File: config.mk
export PLATFORM = asap7
export DESIGN_NAME = midori64_round_key_gen
export DESIGN_NICKNAME = d
export VERILOG_FILES = /design/src/rtl/midori64_round_key_gen.sv
export SDC_FILE = /design/constraint.sdc
export NUM_CORES = 1
export LEC_CHECK = 0
export BUFFER_PORTS_ARGS = -buffer_cell BUFx2_ASAP7_75t_R
export CAP_MARGIN = 10
export CORE_ASPECT_RATIO = 0.6
export CORE_MARGIN = 1
export CORE_UTILIZATION = 45
export CORNER = TC
export CTS_CLUSTER_DIAMETER = 40
export DETAILED_ROUTE_END_ITERATION = 10
export GPL_TIMING_DRIVEN = 0
export PLACE_DENSITY_LB_ADDON = 0.12
export SYNTH_ARGS = -nofsm -noshare
export SYNTH_HDL_FRONTEND = slang
export SYNTH_SLANG_ARGS = --single-unit
File: constraint.sdc
# times in ps, capacitances in fF
create_clock -name clk -period 337 [get_ports clk]
set_input_delay 67.4 -clock clk [delete_from_list [all_inputs] [get_ports clk]]
set_output_delay 67.4 -clock clk [all_outputs]
set_load 10 [all_outputs]
File: src/rtl/midori64_round_key_gen.sv
// -----------------------------------------------------------------------------
// midori64_round_key_gen
//
// Purpose:
//   Produces the 17-word round-key sequence for a 3-share masked Midori64 core.
//   The 128-bit master key K = {K0, K1} arrives as three Boolean shares.
//   Word 0 and word 16 are the whitening key WK = K0 ^ K1. Words 1..15 are
//   alternately K0 and K1, starting with K0. Share 0 of words 1..15 also
//   carries the expanded round constant fetched from an external ROM.
//   Each share is processed independently, so the shares are never combined.
//
// Ports:
//   clk            rising-edge clock
//   rst_n          asynchronous active-low reset
//   i_start        load the key shares and begin a sequence (accepted in IDLE)
//   i_key_s0..s2   128-bit master-key shares, K0 = [127:64], K1 = [63:0]
//   o_rc_idx       round-constant index driven to the constant ROM
//   i_rc           16-bit round constant returned combinationally by the ROM
//   o_rk_valid     current round-key word is valid (RUN state)
//   i_rk_ready     downstream accepts the current word
//   o_rk_s0..s2    64-bit round-key word shares
//   o_rk_last      current word is the final whitening key (word 16)
//   o_busy         a sequence is in progress
//   o_done         one-cycle pulse after the final word is transferred
// -----------------------------------------------------------------------------
module midori64_round_key_gen (
  input  logic         clk,
  input  logic         rst_n,
  input  logic         i_start,
  input  logic [127:0] i_key_s0,
  input  logic [127:0] i_key_s1,
  input  logic [127:0] i_key_s2,
  output logic [3:0]   o_rc_idx,
  input  logic [15:0]  i_rc,
  output logic         o_rk_valid,
  input  logic         i_rk_ready,
  output logic [63:0]  o_rk_s0,
  output logic [63:0]  o_rk_s1,
  output logic [63:0]  o_rk_s2,
  output logic         o_rk_last,
  output logic         o_busy,
  output logic         o_done
);

  typedef enum logic [0:0] {
    ST_IDLE = 1'b0,
    ST_RUN  = 1'b1
  } state_t;

  localparam logic [4:0] LAST_WORD = 5'd16;

  state_t         r_state;
  state_t         w_state_nxt;
  logic [4:0]     r_cnt;
  logic [4:0]     w_cnt_nxt;
  logic           r_done;
  logic           w_done_nxt;
  logic           w_load;
  logic [127:0]   r_key_s0;
  logic [127:0]   r_key_s1;
  logic [127:0]   r_key_s2;

  logic           w_run;
  logic           w_wk_word;
  logic           w_const_word;
  logic [63:0]    w_rc_exp;
  logic [63:0]    w_sel_s0;
  logic [63:0]    w_sel_s1;
  logic [63:0]    w_sel_s2;

  // Spreads rc[i] onto bit 4*i, i.e. one constant bit per 4-bit cell LSB.
  function automatic logic [63:0] f_expand_rc(input logic [15:0] rc);
    logic [63:0] v;
    v = 64'd0;
    for (int i = 0; i < 16; i++) begin
      v[4*i] = rc[i];
    end
    return v;
  endfunction

  // Selects K0^K1 for whitening words, K0 for odd words and K1 for even words.
  function automatic logic [63:0] f_select(input logic [127:0] key,
                                           input logic         wk,
                                           input logic         odd);
    logic [63:0] v;
    if (wk) begin
      v = key[127:64] ^ key[63:0];
    end else if (odd) begin
      v = key[127:64];
    end else begin
      v = key[63:0];
    end
    return v;
  endfunction

  // Next-state, counter and load control.
  always_comb begin
    w_state_nxt = r_state;
    w_cnt_nxt   = r_cnt;
    w_done_nxt  = 1'b0;
    w_load      = 1'b0;
    case (r_state)
      ST_IDLE: begin
        if (i_start) begin
          w_load      = 1'b1;
          w_cnt_nxt   = 5'd0;
          w_state_nxt = ST_RUN;
        end else begin
          w_state_nxt = ST_IDLE;
        end
      end
      ST_RUN: begin
        if (i_rk_ready) begin
          if (r_cnt == LAST_WORD) begin
            // Final transfer: leave RUN and park the counter at 0.
            w_state_nxt = ST_IDLE;
            w_cnt_nxt   = 5'd0;
            w_done_nxt  = 1'b1;
          end else begin
            w_cnt_nxt   = r_cnt + 5'd1;
          end
        end else begin
          w_cnt_nxt = r_cnt;
        end
      end
      default: begin
        w_state_nxt = ST_IDLE;
        w_cnt_nxt   = 5'd0;
      end
    endcase
  end

  // State, word counter and done pulse registers.
  always_ff @(posedge clk or negedge rst_n) begin
    if (!rst_n) begin
      r_state <= ST_IDLE;
      r_cnt   <= 5'd0;
      r_done  <= 1'b0;
    end else begin
      r_state <= w_state_nxt;
      r_cnt   <= w_cnt_nxt;
      r_done  <= w_done_nxt;
    end
  end

  // Key share registers, loaded only on an accepted start.
  always_ff @(posedge clk or negedge rst_n) begin
    if (!rst_n) begin
      r_key_s0 <= 128'd0;
      r_key_s1 <= 128'd0;
      r_key_s2 <= 128'd0;
    end else if (w_load) begin
      r_key_s0 <= i_key_s0;
      r_key_s1 <= i_key_s1;
      r_key_s2 <= i_key_s2;
    end else begin
      r_key_s0 <= r_key_s0;
      r_key_s1 <= r_key_s1;
      r_key_s2 <= r_key_s2;
    end
  end

  assign w_run        = (r_state == ST_RUN);
  assign w_wk_word    = (r_cnt == 5'd0) || (r_cnt == LAST_WORD);
  assign w_const_word = !w_wk_word;
  assign w_rc_exp     = f_expand_rc(i_rc);

  assign w_sel_s0 = f_select(r_key_s0, w_wk_word, r_cnt[0]);
  assign w_sel_s1 = f_select(r_key_s1, w_wk_word, r_cnt[0]);
  assign w_sel_s2 = f_select(r_key_s2, w_wk_word, r_cnt[0]);

  // Round-key word and ROM index; everything is zero outside RUN.
  always_comb begin
    o_rk_s0  = 64'd0;
    o_rk_s1  = 64'd0;
    o_rk_s2  = 64'd0;
    o_rc_idx = 4'd0;
    if (w_run) begin
      o_rk_s1 = w_sel_s1;
      o_rk_s2 = w_sel_s2;
      if (w_const_word) begin
        // Constant only enters share 0; cnt is 1..15 here so cnt-1 fits 4 bits.
        o_rk_s0  = w_sel_s0 ^ w_rc_exp;
        o_rc_idx = r_cnt[3:0] - 4'd1;
      end else begin
        o_rk_s0  = w_sel_s0;
        o_rc_idx = 4'd0;
      end
    end else begin
      o_rk_s0  = 64'd0;
      o_rc_idx = 4'd0;
    end
  end

  assign o_rk_valid = w_run;
  assign o_busy     = w_run;
  assign o_rk_last  = w_run && (r_cnt == LAST_WORD);
  assign o_done     = r_done;

endmodule

File: asap7_excerpts/config.mk
# From asap7/config.mk (excerpt)
# A value set with ?= is a default, which the design's own settings replace.
export DONT_USE_CELLS          = *x1p*_ASAP7* *xp*_ASAP7*
export DONT_USE_CELLS          += SDF* ICG*
export IO_PLACER_H             ?= M4
export IO_PLACER_V             ?= M5
export MIN_ROUTING_LAYER       ?= M2
export MIN_CLK_ROUTING_LAYER   ?= M4
export MAX_ROUTING_LAYER       ?= M7
File: asap7_excerpts/tech.lef
# From asap7/lef/asap7_tech_1x_201209.lef (excerpt)
LAYER M1
  TYPE ROUTING ;
  DIRECTION VERTICAL ;
  PITCH 0.036 ;
  WIDTH 0.018 ;
END M1
LAYER M2
  TYPE ROUTING ;
  DIRECTION HORIZONTAL ;
  WIDTH 0.018 ;
  PITCH 0.045 0.036 ;
END M2
LAYER M3
  TYPE ROUTING ;
  DIRECTION VERTICAL ;
  PITCH 0.036 ;
  WIDTH 0.018 ;
END M3
LAYER M4
  TYPE ROUTING ;
  DIRECTION HORIZONTAL ;
  PITCH 0.048 ;
  WIDTH 0.024 ;
END M4
LAYER M5
  TYPE ROUTING ;
  DIRECTION VERTICAL ;
  PITCH 0.048 ;
  WIDTH 0.024 ;
END M5
LAYER M6
  TYPE ROUTING ;
  DIRECTION HORIZONTAL ;
  PITCH 0.064 ;
  WIDTH 0.032 ;
END M6
LAYER M7
  TYPE ROUTING ;
  DIRECTION VERTICAL ;
  PITCH 0.064 ;
  WIDTH 0.032 ;
  TYPE ROUTING ;
  DIRECTION VERTICAL ;
END M7
# From asap7/lef/asap7sc7p5t_28_R_1x_220121a.lef (excerpt)
SITE asap7sc7p5t
  CLASS CORE ;
  SIZE 0.054 BY 0.270 ;
END asap7sc7p5t
File: asap7_excerpts/setRC.tcl
# From asap7/setRC.tcl (excerpt)
# kohm/um and fF/um, for estimates until the routed wires are extracted.
set_layer_rc -layer M2 -resistance 4.62311E-02 -capacitance 1.84542E-01
set_layer_rc -layer M3 -resistance 3.63251E-02 -capacitance 1.53955E-01
set_layer_rc -layer M4 -resistance 2.03083E-02 -capacitance 1.89434E-01
set_layer_rc -layer M5 -resistance 1.93005E-02 -capacitance 1.71593E-01
set_layer_rc -layer M6 -resistance 1.18619E-02 -capacitance 1.76146E-01
set_layer_rc -layer M7 -resistance 1.25311E-02 -capacitance 1.47030E-01
set_wire_rc -signal -resistance 3.23151E-02 -capacitance 1.73323E-01
set_wire_rc -clock -resistance 5.13971E-02 -capacitance 1.44549E-01
File: asap7_excerpts/cells.lib
/* Excerpt of the cell library that the flow read, with its values unchanged. Cells: for some kinds
   of gate, the type with the most total area after synthesis of the first run. It also covers part
   of the worst setup path after layout of the first run. Some of that path's arcs have their delay
   table, in full. Of an arc's conditions, only those that set its delay on the path are kept. Units
   and nominal conditions, the same in each file, are given once. Everything else is left out. */
/* asap7/lib/NLDM/asap7sc7p5t_AO_RVT_TT_nldm_211120.lib.gz */
library (asap7sc7p5t_AO_RVT_TT_nldm_211120) {
  delay_model : table_lookup;
  capacitive_load_unit (1,ff);
  leakage_power_unit : "1pW";
  time_unit : "1ps";
  voltage_unit : "1V";
  nom_temperature : 25;
  nom_voltage : 0.7;
  operating_conditions (PVT_0P7V_25C) {
    process : 1;
    temperature : 25;
    voltage : 0.7;
  }
  lu_table_template (delay_template_7x7_x1) {
    variable_1 : input_net_transition;
    variable_2 : total_output_net_capacitance;
  }
  cell (AO21x1_ASAP7_75t_R) {
    area : 0.08748;
    leakage_power () {
      value : 121.333;
    }
    pin (Y) {
      direction : output;
      function : "(A1 * A2) + (B)";
      max_capacitance : 46.08;
    }
    pin (A1) {
      direction : input;
      capacitance : 0.556025;
    }
    pin (A2) {
      direction : input;
      capacitance : 0.57002;
    }
    pin (B) {
      direction : input;
      capacitance : 0.570737;
    }
  }
  cell (AO221x1_ASAP7_75t_R) {
    area : 0.1458;
    pin (Y) {
      direction : output;
      function : "(A1 * A2) + (B1 * B2) + (C)";
      max_capacitance : 46.08;
      timing () {
        related_pin : "A2";
        timing_sense : positive_unate;
        timing_type : combinational;
        when : "(A1 * B1 * !B2 * !C)";
        cell_fall (delay_template_7x7_x1) {
          index_1 ("5, 10, 20, 40, 80, 160, 320");
          index_2 ("0.72, 1.44, 2.88, 5.76, 11.52, 23.04, 46.08");
          values ( \
            "29.4369, 33.0056, 38.9583, 49.2764, 68.417, 105.92, 180.633", \
            "30.7324, 34.3262, 40.2662, 50.5874, 69.7405, 107.228, 181.943", \
            "32.96, 36.5586, 42.5101, 52.8192, 71.9826, 109.478, 184.189", \
            "36.8443, 40.4554, 46.4079, 56.742, 75.904, 113.389, 188.104", \
            "42.5604, 46.3394, 52.4755, 62.9746, 82.2067, 119.742, 194.447", \
            "50.7205, 54.7259, 61.1414, 71.9487, 91.3744, 129.072, 203.753", \
            "61.9792, 66.3897, 73.3545, 84.6073, 104.347, 142.064, 216.844" \
          );
        }
      }
    }
    pin (A1) {
      direction : input;
      capacitance : 0.47191;
    }
    pin (A2) {
      direction : input;
      capacitance : 0.437606;
    }
    pin (B1) {
      direction : input;
      capacitance : 0.517836;
    }
    pin (B2) {
      direction : input;
      capacitance : 0.484954;
    }
    pin (C) {
      direction : input;
      capacitance : 0.481658;
    }
  }
}
/* asap7/lib/NLDM/asap7sc7p5t_SEQ_RVT_TT_nldm_220123.lib */
library (asap7sc7p5t_SEQ_RVT_TT_nldm_220123) {
  cell (DFFASRHQNx1_ASAP7_75t_R) {
    area : 0.37908;
    leakage_power () {
      value : 288.555;
    }
    pin (QN) {
      direction : output;
      function : "IQN";
      max_capacitance : 46.08;
    }
    pin (CLK) {
      direction : input;
      capacitance : 0.462899;
    }
    pin (D) {
      direction : input;
      capacitance : 0.561679;
    }
    pin (RESETN) {
      direction : input;
      capacitance : 0.73979;
    }
    pin (SETN) {
      direction : input;
      capacitance : 1.07945;
    }
    ff (IQN,IQNN) {
      clear : "!SETN";
      clocked_on : "CLK";
      next_state : "!D";
      preset : "!RESETN";
    }
  }
}
/* asap7/lib/NLDM/asap7sc7p5t_SIMPLE_RVT_TT_nldm_211120.lib.gz */
library (asap7sc7p5t_SIMPLE_RVT_TT_nldm_211120) {
  lu_table_template (delay_template_7x7_x1) {
    variable_1 : input_net_transition;
    variable_2 : total_output_net_capacitance;
  }
  cell (AND3x1_ASAP7_75t_R) {
    area : 0.08748;
    leakage_power () {
      value : 100.76;
    }
    pin (Y) {
      direction : output;
      function : "(A * B * C)";
      max_capacitance : 46.08;
    }
    pin (A) {
      direction : input;
      capacitance : 0.589755;
    }
    pin (B) {
      direction : input;
      capacitance : 0.553015;
    }
    pin (C) {
      direction : input;
      capacitance : 0.55229;
    }
  }
  cell (AND4x2_ASAP7_75t_R) {
    area : 0.11664;
    pin (Y) {
      direction : output;
      function : "(A * B * C * D)";
      max_capacitance : 92.16;
      timing () {
        related_pin : "A";
        timing_sense : positive_unate;
        timing_type : combinational;
        cell_rise (delay_template_7x7_x1) {
          index_1 ("5, 10, 20, 40, 80, 160, 320");
          index_2 ("1.44, 2.88, 5.76, 11.52, 23.04, 46.08, 92.16");
          values ( \
            "32.781, 37.4793, 45.1791, 58.1731, 81.8767, 127.812, 219.11", \
            "33.7858, 38.5448, 46.2172, 59.23, 82.975, 128.907, 220.199", \
            "36.3414, 41.0881, 48.7521, 61.7787, 85.5139, 131.456, 222.754", \
            "42.2259, 46.9299, 54.574, 67.6223, 91.3509, 137.3, 228.606", \
            "51.1728, 55.9796, 63.7898, 76.9806, 100.775, 146.751, 238.056", \
            "64.2386, 69.2081, 76.9927, 90.1852, 114.16, 160.396, 251.738", \
            "82.1692, 87.5364, 95.6727, 108.818, 132.772, 179.23, 271.212" \
          );
        }
      }
    }
    pin (A) {
      direction : input;
      capacitance : 0.594102;
    }
    pin (B) {
      direction : input;
      capacitance : 0.551155;
    }
    pin (C) {
      direction : input;
      capacitance : 0.548683;
    }
    pin (D) {
      direction : input;
      capacitance : 0.565816;
    }
  }
}
**The excerpt's cells in the synthesized netlist of the first run**

Cells by type:

| library cell | count | area (µm²) |
|---|---|---|
| DFFASRHQNx1 | 391 | 148.220 |
| AO21x1 | 388 | 33.942 |
| AND3x1 | 361 | 31.580 |
| AO221x1 | 6 | 0.875 |
| AND4x2 | 1 | 0.117 |
| types not in the excerpt (25) | 1439 | 132.882 |
| total | 2586 | 347.616 |

**Worst setup path after layout of the first run, arc by arc**

Extracted parasitics: loads include the wires, and delays are computed at the effective capacitance, not at the whole load.

- Path kind: register to output
- Clock arrival at the launching flip-flop: 93.0 ps

Arcs:

| library cell | pins | edge in and out | wire delay to the input (ps) | slew at the input (ps) | fanout | output load (fF) | cell delay (ps) | arrival at the output (ps) |
|---|---|---|---|---|---|---|---|---|
| DFFASRHQNx1 | CLK -> QN | rise -> rise | 0.0 | 17.4 | 2 | 1.50 | 61.0 | 154.0 |
| BUFx3 | A -> Y | rise -> rise | 0.1 | 26.7 | 1 | 0.92 | 21.3 | 175.4 |
| AND4x2 | A -> Y | rise -> rise | 0.1 | 7.8 | 2 | 2.79 | 37.7 | 213.2 |
| BUFx6f | A -> Y | rise -> rise | 0.2 | 23.1 | 2 | 4.80 | 22.0 | 235.3 |
| BUFx12f | A -> Y | rise -> rise | 0.3 | 12.0 | 2 | 6.26 | 17.2 | 252.9 |
| BUFx12f | A -> Y | rise -> rise | 1.5 | 11.4 | 6 | 15.65 | 20.3 | 274.7 |
| BUFx12f | A -> Y | rise -> rise | 3.3 | 21.0 | 6 | 11.58 | 22.6 | 300.6 |
| NOR2x2 | B -> Y | rise -> fall | 1.1 | 14.9 | 7 | 5.36 | 16.8 | 318.5 |
| AO221x1 | A2 -> Y | fall -> fall | 1.6 | 29.0 | 1 | 1.42 | 38.1 | 358.2 |
| AOI21x1 | B -> Y | fall -> rise | 0.2 | 17.1 | 1 | 2.03 | 19.2 | 377.6 |
| BUFx6f | A -> Y | rise -> rise | 0.4 | 28.4 | 1 | 10.36 | 26.9 | 404.9 |

- Arrival time: 406.3 ps
- Data required time: 269.6 ps
- Setup slack: -136.7 ps

==> flow_summary.json, run 1 <==
{
  "core_area_um2": 764,
  "grt_pass1_wl_um": 15100,
  "layout.cells.non_filler": 4010,
  "antenna_left": 0,
  "antenna_cells": 0,
  "crit_top_cell": "BUFx12f",
  "setup_viol": 199,
  "fillCellCount": 3993,
  "cts_tree": "built",
  "endpoint_kind": "primary output",
  "vias_per_cell": 7.07,
  "die_x_um": 37.9,
  "drtPass1Iterations": 5,
  "reg2reg_depth": 7,
  "rows": 79,
  "min_path_cells": 3,
  "dp_hpwl_um": 7840,
  "clockBufferDepth": 3,
  "drc": 0,
  "r2r-start": "o_busy$_DFF_PN0_",
  "fin_nets": 4203,
  "synth_top_area_frac": 0.426,
  "synth.area.top_cells": "DFFASRHQNx1 43%, AO21x1 9.8%, AND3x1 9.1%",
  "startpoint_type": "flip-flop",
  "r2r-end": "r_key_s0[69]$_DFFE_PN0P_",
  "design_area_um2": 476,
  "required_ps": 270,
  "grt_max_degree": 102,
  "final_max_slew_viol_count": 0,
  "initial_core_util": 0.455,
  "cts_max_level": 1,
  "avgSynthCellArea_um2": 0.134,
  "finalClockSkew_ps": 7.92,
  "synth_compound_area_frac": 0.167,
  "placed_cells": 3780,
  "final_common_cell": "BUFx2",
  "layout_common_cells": "666 x BUFx2, 391 x DFFASRHQNx1, 391 x TIEHIx1, 388 x AO21x1, 374 x INVx1",
  "synth_seq_area_share": 0.426,
  "post-route-period-util": 1.41,
  "fin_ws_ps": -137,
  "syn2layout_area_growth_pct": 36.8,
  "violations": "setup timing",
  "globalplace.congestion": 0.599,
  "crit_chain": "BUFx3 > AND4x2 > BUFx6f > BUFx12f > BUFx12f > BUFx12f > NOR2x2 > AO221x1 > AOI21x1 > BUFx6f",
  "hold_viol": 0,
  "synth_cell_types": 30,
  "worstSetupPathType": "flip-flop to primary output",
  "syn_inst": 2586,
  "drt-total-wl_um": 10500,
  "cp_slowest_cell": "DFFASRHQNx1",
  "place_area_um2": 416,
  "synth_comb_area_leader": "simple AND/OR/NAND/NOR gates",
  "grt_use_total": 0.135,
  "hold_end": "r_key_s1[2]$_DFFE_PN0P_",
  "utilization": 0.623,
  "drive_gt1_frac": 0.396,
  "powerDensity_mw_per_mm2": 25800,
  "hp-class": "input pin to flip-flop",
  "drt_iter0_markers": 523,
  "die_height_um": 23.5,
  "worst_slew_pin_slew_ps": 233,
  "cts-root-buf": "BUFx8",
  "period_needed_ps": 474,
  "setup_tns_ps": -23323,
  "peakVddDrop_mv": 13.0,
  "numPortBuffers": 602,
  "vias": 28357,
  "die-area_um2": 891,
  "synth_fa_ha_area_frac": 0,
  "yosysTopAreaCell": "DFFASRHQNx1",
  "pre_cts_slack_ps": -62.3,
  "post_drt_wl_per_cell_um": 2.61,
  "p_leak_uw": 0.435,
  "clkTransAtPathRegs_ps": 22,
  "insertion_delay_ps": 93,
  "io_pins": 604,
  "synthSimpleGateAreaFrac": 0.206,
  "status": "finished, violations left",
  "grt_pass1_vias": 25811,
  "clock_sinks": 391,
  "cp_max_fo": 7,
  "yosys_register_bits": 391,
  "hold_start": "i_key_s1[2]",
  "slew_headroom": 0.273,
  "arrival_ps": 406,
  "rsz0062_at_grt": "true",
  "numCtsBuffers": 21,
  "maxCapViolations": 0,
  "synth_xor_area_frac": 0.101,
  "fmax_mhz": 2110,
  "synth_area_um2": 348,
  "rrSetupSlack_ps": 27,
  "overflow": 0,
  "slowest_delay_ps": 61,
  "synth_warnings": 1
}
-- through the flow --
stage | hold slack, ps | power [uW]
2_1_floorplan | 46.2 | 8130
3_3_place_gp | 69.9 | 9290
3_5_place_dp | 70.1 | 9320
4_1_cts | 0.0232 | 11700
5_1_grt | -0.371 | 12600
6_report | 2.36 | 12300
-- what timing repair did --
| item | 4_1_cts | 5_1_grt |
|---|---|---|
| hold buffers | 66 | 51 |
| pin swaps | 10 | 27 |
| endpoints found under the setup margin | 199 | 199 |
| endpoints found under the hold margin | 119 | 51 |
| resized for setup | 672 | 276 |
| setup buffers | 23 | 35 |
| cloned | 25 | 9 |
-- kinds of logic (layout without fill, tap and decap cells) --
group                     after synthesis  after routing
AOI/OAI and AO/OA                     616            616
xor gates and xnor gates              204            204
buffers and inverters                 593           1428
DFF                                   391            391
other                                   1            391
and+or+nand+nor                       781            782
-- flip-flops by register name, indices dropped and copies added (netlist names) --
register and cells:
r_key_s0 128, r_key_s1 128, r_key_s2 128, r_cnt 5, o_busy 1, o_done 1
-- worst max-delay path: cells and delay by family (launching register included) --
family,cells,cell delay (ps)
buffers and inverters,6,130
flip-flops,1,61
AO/OA/AOI/OAI,2,57
AND/OR/NAND/NOR,2,55
-- cell type report --
class	instances	area, um2	area share
plain buffers	208	22.6	0.0475
flip-flops and latches	391	148	0.312
inverters	377	16.5	0.0348
multi-input cells	1602	166	0.349
clock inverters	5	0.467	0.000981
tie cells	391	17.1	0.0360
clock buffers	31	7.92	0.0166
repair buffers	807	90.9	0.191
well taps	198	5.77	0.0121
-- Yosys cell counts --
master	count
DFFASRHQNx1	391
AO21x1	388
INVx1	377
AND3x1	361
NAND2x1	198
OA21x2	191
BUFx2	182
XNOR2x1	164
AND2x2	136
AND2x4	55
XNOR2x2	30
BUFx6f	21
NOR2x1	18
OA211x2	11
BUFx3	10
XOR2x2	10
AO32x1	7
AOI21x1	7
AO221x1	6
OAI22x1	6
OR3x1	4
OR2x2	3
BUFx12f	2
OR4x2	2
AND4x2	1
BUFx8	1
NAND2x2	1
NOR2x2	1
OR4x1	1
TIEHIx1	1
-- layer usage --
| layer | global-route usage | up-vias | wire length [um] | share of wire |
|---|---|---|---|---|
| M1 | - | 9994 | - | - |
| M2 | 0.318 | 15564 | 3750 | 0.36 |
| M3 | 0.252 | 2272 | 4680 | 0.45 |
| M4 | 0.0460 | 507 | 1320 | 0.13 |
| M5 | 0.0527 | 14 | 696 | 0.067 |
| M6 | 0.000954 | 6 | 19 | 0.0018 |
| M7 | 0 | - | 0 | 0 |
-- power by group --
group	leakage [uW]	switching, uW	internal, uW	total, uW
registers	0.0632	241	2250	2490
logic	0.359	4560	4220	8770
clock network	0.0128	490	498	988
total	0.435	5290	6970	12300
-- how the worst max path moves through the flow --
stage / start / to / slack (ps) / cells after the start
3_5_place_dp: o_busy$_DFF_PN0_ / o_rk_s1[31] / -62 / 6
4_1_cts: r_cnt[0]$_DFFE_PN0P_ / o_rk_s1[46] / -134 / 8
3_3_place_gp: rst_n / r_key_s1[35]$_DFFE_PN0P_ / -521 / 1
2_1_floorplan: r_cnt[2]$_DFFE_PN0P_ / o_rk_s0[8] / 9 / 7
6_report: r_cnt[0]$_DFFE_PN0P_ / o_rk_s0[20] / -137 / 10
5_1_grt: r_cnt[0]$_DFFE_PN0P_ / o_rk_s0[12] / -150 / 10
(Power assumes the default switching activity.)
==> run 2: changes to the inputs <==
==> constraint.sdc (replaced) <==
# times in ps, capacitances in fF
create_clock -name clk -period 337 [get_ports clk]
set_input_delay 67.4 -clock clk [delete_from_list [all_inputs] [get_ports clk]]
set_output_delay 67.4 -clock clk [all_outputs]
set_load 0.5 [all_outputs]
==> run 2 against run 1 <==
- the run still ends with setup timing unresolved
- fmax grew 4.9%
- worst hold slack gained 0.15 ps
- register-to-register slack is essentially flat
- clock-buffer cell count is the same
- setup slack gained 22 ps
- via count shrank 0.72%
- critical endpoint is now o_rk_s0[21]
- final area shrank 5.2%
- clock skew grew 0.60 ps
- critical path type unchanged
- non-clock buffer count shrank 21
==> flow_summary.json, run 2 (same netlist as run 1, synthesis figures left out) <==
{
  "status": "finished, violations left",
  "violations": "setup timing",
  "antenna_cells": 0,
  "arrival_ps": 384,
  "cts_max_level": 1,
  "cts-root-buf": "BUFx8",
  "startpoint_type": "flip-flop",
  "hp-class": "input pin to flip-flop",
  "pwr-share-comb": 0.608,
  "drt-total-wl_um": 10300,
  "cts_tree": "built",
  "layout_common_cells": "787 x BUFx2, 391 x DFFASRHQNx1, 391 x TIEHIx1, 388 x AO21x1, 374 x INVx1",
  "wl_m3_um": 4610,
  "core_area_um2": 764,
  "drc": 0,
  "switching_share": 0.342,
  "rows": 79,
  "p_sw_uw": 3030,
  "grt_pass1_wl_um": 14800,
  "cp_max_fo": 13,
  "grt_use_total": 0.133,
  "rsz0062_at_grt": "true",
  "die_x_um": 37.9,
  "crit_top_cell": "BUFx3",
  "place_area_um2": 416,
  "utilization": 0.591,
  "overflow": 0,
  "clock_sinks": 391,
  "rrSetupSlack_ps": 26,
  "globalplace.congestion": 0.599,
  "worst_slew_pin_slew_ps": 241,
  "antenna_left": 0,
  "die_height_um": 23.5,
  "numPortBuffers": 602,
  "pre_cts_slack_ps": -41.8,
  "cp_slowest_cell": "DFFASRHQNx1",
  "worstSetupPathType": "flip-flop to primary output",
  "drtPass1Iterations": 4,
  "cp_num_buf_inv": 5,
  "setup_tns_ps": -20840,
  "die-area_um2": 891,
  "maxCapViolations": 0,
  "period_needed_ps": 452,
  "grt_pass1_vias": 25577,
  "clkTransAtPathRegs_ps": 22,
  "p_leak_uw": 0.376,
  "seq_power_share": 0.281,
  "final_common_cell": "BUFx2",
  "top_regs": "r_key_s0 (128), r_key_s1 (128), r_key_s2 (128)",
  "dp_hpwl_um": 7840,
  "fin_ws_ps": -115,
  "final_max_slew_viol_count": 0,
  "crit_chain": "BUFx3 > AND4x2 > BUFx12f > BUFx3 > BUFx6f > OA21x2 > XNOR2x1 > AND2x2 > BUFx2",
  "drt-m2-wl_um": 3740,
  "vias_per_cell": 7.06,
  "fmax_mhz": 2210,
  "setup_viol": 199,
  "fin_nets": 4182,
  "path_delay_family": "buffers and inverters",
  "finalClockSkew_ps": 8.51,
  "initial_core_util": 0.455,
  "hold_viol": 0,
  "design_area_um2": 451,
  "post-route-period-util": 1.34,
  "insertion_delay_ps": 93,
  "slowest_delay_ps": 62,
  "power_frac_clock": 0.111,
  "drive_gt1_frac": 0.393,
  "routed-wl-m4_um": 1260,
  "post_drt_wl_per_cell_um": 2.58,
  "powerDensity_mw_per_mm2": 19700,
  "peakVddDrop_mv": 6.77,
  "vias": 28153,
  "io_pins": 604,
  "slew_headroom": 0.248,
  "grt_max_degree": 102,
  "drt_iter0_markers": 559,
  "p_int_uw": 5840,
  "syn2layout_area_growth_pct": 29.8,
  "required_ps": 270,
  "clockBufferDepth": 3,
  "endpoint_kind": "primary output",
  "numCtsBuffers": 21
}
run 2: path summary, 6_finish.rpt:
kind	from	to	cells after the start
max	r_cnt[0]$_DFFE_PN0P_	o_rk_s0[21]	9
min in group asynchronous	rst_n	r_key_s0[32]$_DFFE_PN0P_	4
max in group asynchronous	rst_n	r_key_s1[99]$_DFFE_PN0P_	6
min	i_key_s2[56]	r_key_s2[56]$_DFFE_PN0P_	3
min reg2reg	r_key_s1[84]$_DFFE_PN0P_	r_key_s1[84]$_DFFE_PN0P_	2
max reg2reg	o_busy$_DFF_PN0_	r_key_s0[69]$_DFFE_PN0P_	7
run 2: repair_timing:
action                                 CTS  global route
cloned                                  12             8
gates resized for setup                168           165
setup endpoints to repair              199           199
setup buffers                           14            23
hold buffers                            66            55
endpoints found under the hold margin  119            55
pin swaps                                3            12
run 2: metal layers:
layer  vias to the layer above  global-route usage  share of wire
M5                          10              0.0485          0.065
M4                         516              0.0458           0.12
M7                           -                   0              0
M2                       15398               0.314           0.36
M6                           2            0.000954         0.0012
M1                        9952                   -              -
M3                        2275               0.249           0.45
run 2: area by class of cell:
type / count / area (um2)
fill: 4108 / 313
multi-input combinational: 1602 / 166
sequential: 391 / 148
timing repair buffer: 781 / 65.5
buffer: 213 / 23.3
tie: 391 / 17.1
inverter: 377 / 16.6
clock buffer: 31 / 7.92
tap: 198 / 5.77
clock inverter: 5 / 0.467
run 2: per-stage QoR:
stage	total power [uW]	cells	hold slack (ps)
6_report	8880	3989	2.51
5_1_grt	9170	3989	-0.182
4_1_cts	8550	3907	0.0232
3_5_place_dp	7270	3780	70.1
3_3_place_gp	7230	3776	69.9
2_1_floorplan	6070	2976	46.2
run 2: worst reg2reg max path, stage by stage (launching register included):
cell and delay (ps):
DFFASRHQNx1 70, BUFx3 26, BUFx3 20, NAND2x1 23, BUFx2 44, BUFx2 55
OR2x2 31, OA21x2 21
run 2: power by group through the flow:
stage / combinational (uW) / sequential, uW / clock (uW)
after floorplan: 3570 / 2500 / 0
after global placement: 4690 / 2540 / 0
after detailed placement: 4740 / 2530 / 0
after CTS: 5060 / 2500 / 996
after global routing: 5620 / 2520 / 1030
final: 5390 / 2490 / 988
==> run 3: changes to the inputs <==
--- a/config.mk
+++ b/config.mk
@@ -5,6 +5,7 @@
 export SDC_FILE = /design/constraint.sdc
 export NUM_CORES = 1
 export LEC_CHECK = 0
+export ABC_AREA = 1
 export BUFFER_PORTS_ARGS = -buffer_cell BUFx2_ASAP7_75t_R
 export CAP_MARGIN = 10
 export CORE_ASPECT_RATIO = 0.6
==> run 3 against run 2 <==
- the flow still finishes with violations (setup timing)
- clock power grew 5%
- final cell count grew 4.1%
- via count grew 3.9%
- critical path depth is the same
- fmax grew 4.4%
- synthesized cell count shrank 1.1%
- worst hold slack lost 0.56 ps
- global-route usage grew 0.61 points
- die area shrank 3.6%
- clock skew shrank 0.32 ps
- non-clock buffer count grew 170
- critical endpoint is now o_rk_s1[1]
==> flow_summary.json, run 3 <==
{
  "status": "finished, violations left",
  "violations": "setup timing",
  "final_common_cell": "BUFx2",
  "powerDensity_mw_per_mm2": 9880,
  "setup_tns_ps": -17033,
  "synth_cell_types": 26,
  "synth_commonest_cells": "570 x NOR2x1, 504 x AO21x1, 391 x DFFASRHQNx1, 353 x AND3x1, 189 x INVx1",
  "drt_iter0_markers": 625,
  "die_height_um": 23.1,
  "io_pins": 604,
  "cp_max_fo": 10,
  "antenna_cells": 0,
  "fin_ws_ps": -95.8,
  "top_regs": "r_key_s0 (128), r_key_s1 (128), r_key_s2 (128)",
  "slew_headroom": 0.280,
  "grt_pass1_vias": 26993,
  "fmax_mhz": 2310,
  "hold_viol": 0,
  "arrival_ps": 365,
  "reg2reg_depth": 6,
  "synth_area_um2": 334,
  "vias_per_cell": 7.04,
  "cts_tree": "built",
  "rsz0062_at_grt": "true",
  "syn2layout_area_growth_pct": 34.3,
  "clockBufferDepth": 3,
  "core_area_um2": 730,
  "async_flop_share": 1.00,
  "insertion_delay_ps": 96,
  "post-route-period-util": 1.28,
  "die_x_um": 37.2,
  "drt-total-wl_um": 10300,
  "yosys_register_bits": 391,
  "startpoint_type": "flip-flop",
  "clkTransAtPathRegs_ps": 24,
  "period_needed_ps": 433,
  "hp-class": "input pin to flip-flop",
  "synth.most_common_cell": "NOR2x1",
  "numPortBuffers": 602,
  "final_max_slew_viol_count": 0,
  "avgSynthCellArea_um2": 0.131,
  "slowest_delay_ps": 66,
  "dominantRegCellSynth": "DFFASRHQNx1",
  "utilization": 0.615,
  "peakVddDrop_mv": 5.03,
  "synth.area.top_cells": "DFFASRHQNx1 44%, NOR2x1 15%, AO21x1 13%",
  "multi_input_area_um2": 161,
  "cp_slowest_cell": "DFFASRHQNx1",
  "p_leak_uw": 0.334,
  "antenna_left": 0,
  "required_ps": 270,
  "post_drt_wl_per_cell_um": 2.48,
  "maxCapViolations": 0,
  "grt_max_degree": 86,
  "crit_chain": "BUFx3 > INVx2 > BUFx10 > BUFx12f > NOR2x1 > AO21x1 > NAND2x1 > NOR2x1 > BUFx3",
  "drc": 0,
  "numCtsBuffers": 22,
  "die-area_um2": 859,
  "grt_pass1_wl_um": 15000,
  "overflow": 0,
  "clock_sinks": 391,
  "drtPass1Iterations": 4,
  "syn_inst": 2558,
  "endpoint_kind": "primary output",
  "finalHoldWorstSlack_ps": 1.95,
  "vias": 29253,
  "finalClockSkew_ps": 8.19,
  "synth_top_area_frac": 0.444,
  "setup_viol": 199,
  "synth_warnings": 1,
  "min_path_cells": 3,
  "layout_common_cells": "969 x BUFx2, 569 x NOR2x1, 504 x AO21x1, 391 x DFFASRHQNx1, 391 x TIEHIx1",
  "cts_max_level": 1,
  "initial_core_util": 0.458,
  "cts-root-buf": "BUFx8",
  "grt_use_total": 0.139,
  "fillCellCount": 3914,
  "globalplace.congestion": 0.602,
  "worst_slew_pin_slew_ps": 230,
  "worstSetupPathType": "flip-flop to primary output",
  "fin_nets": 4349,
  "rows": 77,
  "yosysTopAreaCell": "DFFASRHQNx1",
  "drive_gt1_frac": 0.342,
  "ff_latch_area_um2": 148,
  "synth_seq_area_share": 0.444,
  "total_power_uw": 4430,
  "dp_hpwl_um": 7860
}
==> run 3: cell count changes after synthesis, sizes merged, moves of 8 or more <==
cell / change
AND2: -172
INV: -185
XNOR2: -179
AO21: +206
BUF: -25
AND3: -8
OA211: -10
NAND2: -11
NOR2: +551
AOI21: +12
OA21: -191
==> run 3: final timing paths <==
| path | from | to | slack [ps] |
|---|---|---|---|
| worst max-delay path | r_cnt[0]$_DFFE_PN0P_ | o_rk_s1[1] | -96 |
| worst min-delay path | i_key_s1[86] | r_key_s1[86]$_DFFE_PN0P_ | 2 |
| worst max register to register | o_busy$_DFF_PN0_ | r_key_s1[41]$_DFFE_PN0P_ | 39 |
| worst min register to register | r_key_s0[65]$_DFFE_PN0P_ | r_key_s0[65]$_DFFE_PN0P_ | 72 |
| max in group asynchronous | rst_n | r_key_s2[83]$_DFFE_PN0P_ | 115 |
| min in group asynchronous | rst_n | r_key_s1[41]$_DFFE_PN0P_ | 8 |
==> run 3: critical path, delay by kind of cell, from the launching register on <==
family | cells | cell delay, ps
buffers and inverters | 5 | 114
flip-flops | 1 | 66
AO/OA/AOI/OAI | 1 | 27
AND/OR/NAND/NOR | 3 | 43
==> run 3: cell type report <==
| type | instances | area share |
|---|---|---|
| clock buffers | 31 | 0.0183 |
| flip-flops and latches | 391 | 0.330 |
| multi-input cells | 1783 | 0.358 |
| tie cells | 391 | 0.0381 |
| repair buffers | 973 | 0.166 |
| inverters | 192 | 0.0189 |
| plain buffers | 191 | 0.0548 |
| clock inverters | 9 | 0.00244 |
| well taps | 193 | 0.0125 |
==> run 3: metrics by stage <==
stage               area (um2)  setup WS [ps]  instances
floorplan                  351           43.7       2948
global placement           401           -510       3743
detailed placement         403          -22.3       3748
CTS                        441          -93.7       4090
global route               449           -107       4154
finish                     449          -95.8       4154
==> run 3: cell families after synthesis <==
| family | share of synthesized area |
|---|---|
| AO/OA/AOI/OAI | 0.169 |
| XOR/XNOR | 0.0149 |
| buffers and inverters | 0.0756 |
| flip-flops | 0.444 |
| other | 0.000131 |
| AND/OR/NAND/NOR | 0.297 |
==> run 3: repair_timing <==
| item | CTS | global route |
|---|---|---|
| setup endpoints to repair | 199 | 199 |
| gates resized for setup | 196 | 60 |
| setup buffers | 8 | 1 |
| hold buffers | 290 | 60 |
| cloned | 4 | 3 |
| pin swaps | 5 | 8 |
| hold endpoints to repair | 316 | 60 |
==> run 3: power by group <==
group	switching [uW]	internal [uW]	leakage, uW
registers	103	1260	0.0682
logic	1000	1020	0.252
clock network	515	526	0.0139
total	1620	2810	0.334
==> run 3: routing by layer <==
| layer | track usage | routed length [um] | vias up |
|---|---|---|---|
| M2 | 0.319 | 3650 | 15619 |
| M6 | 0.00156 | 12 | 6 |
| M4 | 0.0397 | 1180 | 564 |
| M7 | 0.000523 | 5 | - |
| M5 | 0.0495 | 664 | 8 |
| M1 | - | - | 10669 |
| M3 | 0.273 | 4770 | 2387 |
